**src/rtl/ctrl_pipe_gen.sv**
```systemverilog
// Control-path pipeline for the 5-stage RV32I core: carries the decoded control
// bundle D->E->M->W, resolves branches from ALU flags and sequences MUL/DIV stalls.
module ctrl_pipe_gen #(
    parameter int ALUCTRL_W   = 4,
    parameter int RESSRC_W    = 2,
    parameter int MDU_LATENCY = 4
) (
    input  logic                 clk,
    input  logic                 reset,
    input  logic                 RegWriteD,
    input  logic                 MemWriteD,
    input  logic                 JumpD,
    input  logic                 JalrD,
    input  logic                 BranchD,
    input  logic [2:0]           Funct3D,
    input  logic                 MulDivD,
    input  logic                 ALUSrcAD,
    input  logic [1:0]           ALUSrcBD,
    input  logic [RESSRC_W-1:0]  ResultSrcD,
    input  logic [ALUCTRL_W-1:0] ALUControlD,
    input  logic                 FlushE,
    input  logic                 ZeroE,
    input  logic                 NegE,
    input  logic                 OvfE,
    input  logic                 CarryE,
    output logic                 PCSrcE,
    output logic                 PCJalrE,
    output logic                 ALUSrcAE,
    output logic [1:0]           ALUSrcBE,
    output logic [ALUCTRL_W-1:0] ALUControlE,
    output logic                 ResultSrcE0,
    output logic                 MduStartE,
    output logic                 MduStallE,
    output logic                 MemWriteM,
    output logic                 RegWriteM,
    output logic                 RegWriteW,
    output logic [RESSRC_W-1:0]  ResultSrcW
);

    localparam int CNT_W = 4;
    localparam logic [CNT_W-1:0] CNT_LOAD = CNT_W'(MDU_LATENCY - 1);
    localparam logic [CNT_W-1:0] CNT_ONE  = CNT_W'(1);

    typedef enum logic [1:0] {
        MDU_IDLE = 2'd0,
        MDU_BUSY = 2'd1,
        MDU_DONE = 2'd2
    } mdu_state_e;

    typedef struct packed {
        logic                 reg_write;
        logic                 mem_write;
        logic                 jump;
        logic                 jalr;
        logic                 branch;
        logic [2:0]           funct3;
        logic                 muldiv;
        logic                 alu_src_a;
        logic [1:0]           alu_src_b;
        logic [RESSRC_W-1:0]  result_src;
        logic [ALUCTRL_W-1:0] alu_control;
    } ctrl_e_t;

    typedef struct packed {
        logic                reg_write;
        logic                mem_write;
        logic [RESSRC_W-1:0] result_src;
    } ctrl_m_t;

    typedef struct packed {
        logic                reg_write;
        logic [RESSRC_W-1:0] result_src;
    } ctrl_w_t;

    // Carry clear means rs1 < rs2 unsigned; N^V is the signed less-than.
    function automatic logic branch_cond(input logic [2:0] funct3, input logic zero,
                                         input logic neg, input logic ovf, input logic carry);
        case (funct3)
            3'b000:  return zero;
            3'b001:  return ~zero;
            3'b100:  return neg ^ ovf;
            3'b101:  return ~(neg ^ ovf);
            3'b110:  return ~carry;
            3'b111:  return carry;
            default: return 1'b0;
        endcase
    endfunction

    ctrl_e_t    d_bundle_s, e_d, e_q;
    ctrl_m_t    m_d, m_q;
    ctrl_w_t    w_d, w_q;
    mdu_state_e state_d, state_q;
    logic [CNT_W-1:0] count_d, count_q;
    logic       mdu_start_s, mdu_stall_s;

    // Gather the decoded D-stage fields into one bundle
    always_comb begin
        d_bundle_s             = '0;
        d_bundle_s.reg_write   = RegWriteD;
        d_bundle_s.mem_write   = MemWriteD;
        d_bundle_s.jump        = JumpD;
        d_bundle_s.jalr        = JalrD;
        d_bundle_s.branch      = BranchD;
        d_bundle_s.funct3      = Funct3D;
        d_bundle_s.muldiv      = MulDivD;
        d_bundle_s.alu_src_a   = ALUSrcAD;
        d_bundle_s.alu_src_b   = ALUSrcBD;
        d_bundle_s.result_src  = ResultSrcD;
        d_bundle_s.alu_control = ALUControlD;
    end

    assign mdu_stall_s = e_q.muldiv & (state_q != MDU_DONE);

    // MDU sequencer next state; a flush abandons any op in flight
    always_comb begin
        state_d     = state_q;
        count_d     = count_q;
        mdu_start_s = 1'b0;
        case (state_q)
            MDU_IDLE: begin
                if (e_q.muldiv) begin
                    mdu_start_s = 1'b1;
                    count_d     = CNT_LOAD;
                    state_d     = (MDU_LATENCY == 1) ? MDU_DONE : MDU_BUSY;
                end else begin
                    state_d = MDU_IDLE;
                end
            end
            MDU_BUSY: begin
                if (count_q == CNT_ONE) begin
                    state_d = MDU_DONE;
                end else begin
                    count_d = count_q - CNT_ONE;
                end
            end
            MDU_DONE: state_d = MDU_IDLE;
            default:  state_d = MDU_IDLE;
        endcase
        if (FlushE) begin
            state_d = MDU_IDLE;
            count_d = '0;
        end else begin
            state_d = state_d;
        end
    end

    // Pipeline register next values: flush beats hold in E, stalls bubble M
    always_comb begin
        e_d = e_q;
        if (FlushE) begin
            e_d = '0;
        end else if (mdu_stall_s) begin
            e_d = e_q;
        end else begin
            e_d = d_bundle_s;
        end
        m_d = '0;
        if (mdu_stall_s) begin
            m_d = '0;
        end else begin
            m_d.reg_write  = e_q.reg_write;
            m_d.mem_write  = e_q.mem_write;
            m_d.result_src = e_q.result_src;
        end
        w_d.reg_write  = m_q.reg_write;
        w_d.result_src = m_q.result_src;
    end

    // State and pipeline registers
    always_ff @(posedge clk or negedge reset) begin
        if (!reset) begin
            e_q     <= '0;
            m_q     <= '0;
            w_q     <= '0;
            state_q <= MDU_IDLE;
            count_q <= '0;
        end else begin
            e_q     <= e_d;
            m_q     <= m_d;
            w_q     <= w_d;
            state_q <= state_d;
            count_q <= count_d;
        end
    end

    assign PCSrcE      = (e_q.branch & branch_cond(e_q.funct3, ZeroE, NegE, OvfE, CarryE)) | e_q.jump;
    assign PCJalrE     = e_q.jump & e_q.jalr;
    assign ALUSrcAE    = e_q.alu_src_a;
    assign ALUSrcBE    = e_q.alu_src_b;
    assign ALUControlE = e_q.alu_control;
    assign ResultSrcE0 = e_q.result_src[0];
    assign MduStartE   = mdu_start_s;
    assign MduStallE   = mdu_stall_s;
    assign MemWriteM   = m_q.mem_write;
    assign RegWriteM   = m_q.reg_write;
    assign RegWriteW   = w_q.reg_write;
    assign ResultSrcW  = w_q.result_src;

endmodule

```
**config.mk**
```make
export PLATFORM = ihp-sg13g2
export DESIGN_NAME = ctrl_pipe_gen
export DESIGN_NICKNAME = d
export VERILOG_FILES = /design/src/rtl/ctrl_pipe_gen.sv
export SDC_FILE = /design/constraint.sdc
export NUM_CORES = 1
export LEC_CHECK = 0
export ABC_CLOCK_PERIOD_IN_PS = 980
export BUFFER_PORTS_ARGS = -buffer_cell sg13g2_buf_2
export CORE_ASPECT_RATIO = 1.2
export CORE_UTILIZATION = 35
export DETAILED_ROUTE_END_ITERATION = 12
export GPL_TIMING_DRIVEN = 0
export PLACE_DENSITY = 0.65
export RECOVER_POWER = 25
export SETUP_SLACK_MARGIN = 0.02
export SYNTH_ARGS = -nofsm -noshare
export SYNTH_HDL_FRONTEND = slang
export SYNTH_SLANG_ARGS = --single-unit
```
**constraint.sdc**
```tcl
create_clock -name clk -period 0.98 [get_ports clk]
set_input_delay 0.294 -clock clk [delete_from_list [all_inputs] [get_ports clk]]
set_output_delay 0.294 -clock clk [all_outputs]
set_load 0.05 [all_outputs]
```
==> summary.txt <==
Status
  • Outcome: finished, violations left
  • Failing checks: setup timing

Routing
  • Final ANT Viol Nets: 0
  • Detailed-route DRC error count: 0
  • DRT Wirelength: 5272 um
  • Metal3 wire length: approximately 2300 um
  • DR WL Metal4: ~13 um
  • Per-cell routed wire length: about 25 um
  • Router iterations before antenna repair: 4
  • DR vias: about 1.1k
  • WL Metal2: ~3000 um
  • Vias/cell: 5.290
  • Starting DRT DRC Count: 55

Setup path
  • Required time of the critical path: between 0.6 and 0.7 ns
  • Cells along the critical path: inv_4 -> o21ai_1 -> buf_8 -> inv_8 -> buf_16 -> buf_16 -> buf_16
  • Critical path class: register to output pin
  • FF-to-FF path depth: 9
  • Worst path most repeated cell: buf_16
  • Worst Setup End Kind: output pin
  • Worst reg2reg setup slack: -0.04 ns
  • Crit Path Max Fanout: 3
  • Critical-path top delay cell: dfrbpq_2
  • Crit path launch type: register
  • CP bufs+invs: 6
  • Largest delay contributor family on the critical path: buffers and inverters
  • Critical path arrival: approximately 0.96 ns
  • CP peak stage delay: 0.21 ns
  • Origin of the critical flop-to-flop path: state_q[1]
  • Crit Reg-Reg Endpoint: ALUSrcBE[1]

Yosys
  • Yosys warnings: 1
  • Top_reg_cell synth: dfrbpq_1
  • Post-Syn Area: 2762 um2
  • Post-synth cell types: 26
  • Mapped Cells: 139
  • Yosys reg bits: 31
  • Seq/Total Area, Yosys: ~55%
  • Net Count, Synth: about 160
  • Avg Inst Size Synth: ~20 um2

Clock tree
  • TritonCTS clock tree: built
  • Root Driver: buf_4
  • Clock Latency Late Sink: ~0.22 ns
  • Clk sinks: 31
  • Clock buffer count from CTS: 9
  • Clock slew at reported path FFs: roughly 0.040 ns
  • CTS Buffer Depth: 2
  • H-Tree Depth: 3

Cells and area
  • Nets@finish: roughly 240
  • Antenna diode count: 0
  • Most frequent cells in the layout: buf_2, dfrbpq_1, nand2_2
  • Share of post-route cells with drive strength above 1: about 52%
  • Area grow syn2layout: 35.81%
  • Commonest non-fill, non-tap cell in the layout: buf_2
  • Design area: roughly 3800 um2
  • Non-filler cells, final: between 200 and 250
  • Fillcell total: about 430

Floorplanning
  • Core Area: around 7600 um2
  • I/O pin total: between 40 and 50
  • Die Y-Extent: about 130 um
  • Die W: between 100 and 150 um
  • # Taps: 0
  • Die ar.: about 15000 um2
  • Initial core utilization: 36.24%
  • Number of core rows: 25

Place
  • GP Congestion: between 0.4 and 0.5
  • Placed Area: between 3000 and 4000 um2
  • # port buffers: 40
  • # placed instances: roughly 190
  • Placed wire-length estimate: about 3800 um

GRT
  • Initial antenna violation count: 0
  • Largest net degree at the start of global routing: 9
  • Total gr overflow: 0
  • First-pass GRT wire length: 8056 um
  • Vias in the first global route: ~1.2k
  • Aggregate global-route resource usage: roughly 5%

STA
  • Tmin final: 1.255 ns
  • Final Hold Fails: 0
  • Final TNS setup: -0.9519 ns
  • Final Max Slew Viols: 0
  • Slew headroom: between 80% and 90%
  • Worst setup margin: -0.2754 ns
  • Clock skew: around 0.0059 ns
  • Max Clk Rate: about 0.80 GHz
  • # setup viols final: 14
  • RSZ-0062 raised after global routing: true
  • Actual slew at the worst max-slew pin: approximately 0.25 ns
  • Final Cycle Share: 128.1%
  • Max-fanout violation count: 0

Power
  • PD cells: 794.0 nW/um2
  • Max IR drop VDD: approximately 16000 uV
  • Leak: 274.9 nW

Min path
  • Worst Hold Class: register to register
  • Worst Hold End: ResultSrcW[0]
  • HP Start: m_q[0]
  • WHS Path Cells: 0

Job
  • Max-Cap Viols: 0
-- cell usage after synthesis (2+ instances only) --
cell type | instances | area [um2]
nor3_1 | 7 | 63.50
dfrbpq_1 | 31 | 1519
a21oi_1 | 4 | 36.29
xnor2_1 | 6 | 87.09
nand2_2 | 24 | 261.3
nand2b_1 | 2 | 18.14
buf_1 | 8 | 58.06
and3_1 | 2 | 25.40
nand2_1 | 10 | 72.58
nor2_1 | 2 | 14.52
o21ai_1 | 4 | 36.29
a21oi_2 | 15 | 217.7
buf_16 | 3 | 136.1
inv_1 | 5 | 27.22
and2_1 | 5 | 45.36
-- how the worst max path moves through the flow --
| stage | from | to | slack (ns) | depth (start not counted) |
|---|---|---|---|---|
| finish | state_q[1] | MduStallE | -0.28 | 7 |
| detailed placement | state_q[1] | ALUControlE[0] | -0.38 | 9 |
| global route | e_q[10] | PCSrcE | -0.33 | 5 |
| CTS | e_q[10] | PCSrcE | -0.26 | 5 |
| floorplan | CarryE | PCSrcE | -0.20 | 4 |
| global placement | OvfE | PCSrcE | -0.20 | 6 |
-- metal layers --
| layer | GRT usage (%) | up-vias | part of all wire [%] |
|---|---|---|---|
| Metal5 | 0 | - | 0 |
| Metal4 | 0 | 0 | 0.25 |
| Metal3 | 7.890 | 2 | 44 |
| Metal2 | 12.56 | 495 | 56 |
| Metal1 | - | 614 | - |
-- timing repair --
item	CTS	global route
gates resized for setup	28	19
endpoints found under the setup margin	25	28
hold buffers	0	0
pin swaps	4	6
hold endpoints to repair	0	0
setup buffers	9	8
-- power breakdown --
part	internal (mW)	switching (mW)	total, mW
Clock	0.338	0.301	0.639
Combinational	0.253	0.244	0.497
Sequential	1.81	0.0335	1.84
Total	2.40	0.578	2.98
-- cell type report --
type	instances	area [um2]	share of cell area, %
clock inverters	1	5.443	0.1451
clock buffers	9	130.6	3.483
repair buffers	61	838.3	22.35
flip-flops and latches	31	1526	40.69
plain buffers	13	226.8	6.047
inverters	7	56.25	1.500
multi-input cells	88	967.1	25.79
-- kinds of logic after synthesis --
kind of cell / Yosys count / share of synthesized area (%)
simple gates: 58 / 20.57
buf+inv: 20 / 10.25
flops: 31 / 54.99
compound gates: 24 / 11.04
xor+xnor: 6 / 3.154
-- sequential cells by signal (all words and copies together), names as in the netlist --
| register | flops |
|---|---|
| MemWriteM | 1 |
| ResultSrcE0 | 1 |
| ResultSrcW | 2 |
| count_q | 4 |
| m_q | 2 |
| ALUControlE | 4 |
| RegWriteW | 1 |
| ALUSrcBE | 2 |
| ALUSrcAE | 1 |
| RegWriteM | 1 |
| e_q | 10 |
| state_q | 2 |
-- stage by stage --
stage / hold slack [ns] / power [mW] / setup WS, ns / util, %
2_1_floorplan: 0.1836 / 2.113 / -0.2025 / -
3_3_place_gp: 0.1842 / 2.228 / -0.1989 / 41.10
3_5_place_dp: 0.1842 / 2.246 / -0.3827 / 42.05
4_1_cts: 0.1939 / 2.951 / -0.2633 / 46.98
5_1_grt: 0.1966 / 3.082 / -0.3333 / 49.21
6_report: 0.1935 / 2.978 / -0.2754 / 49.21
Power figures use the tool's default switching activity.
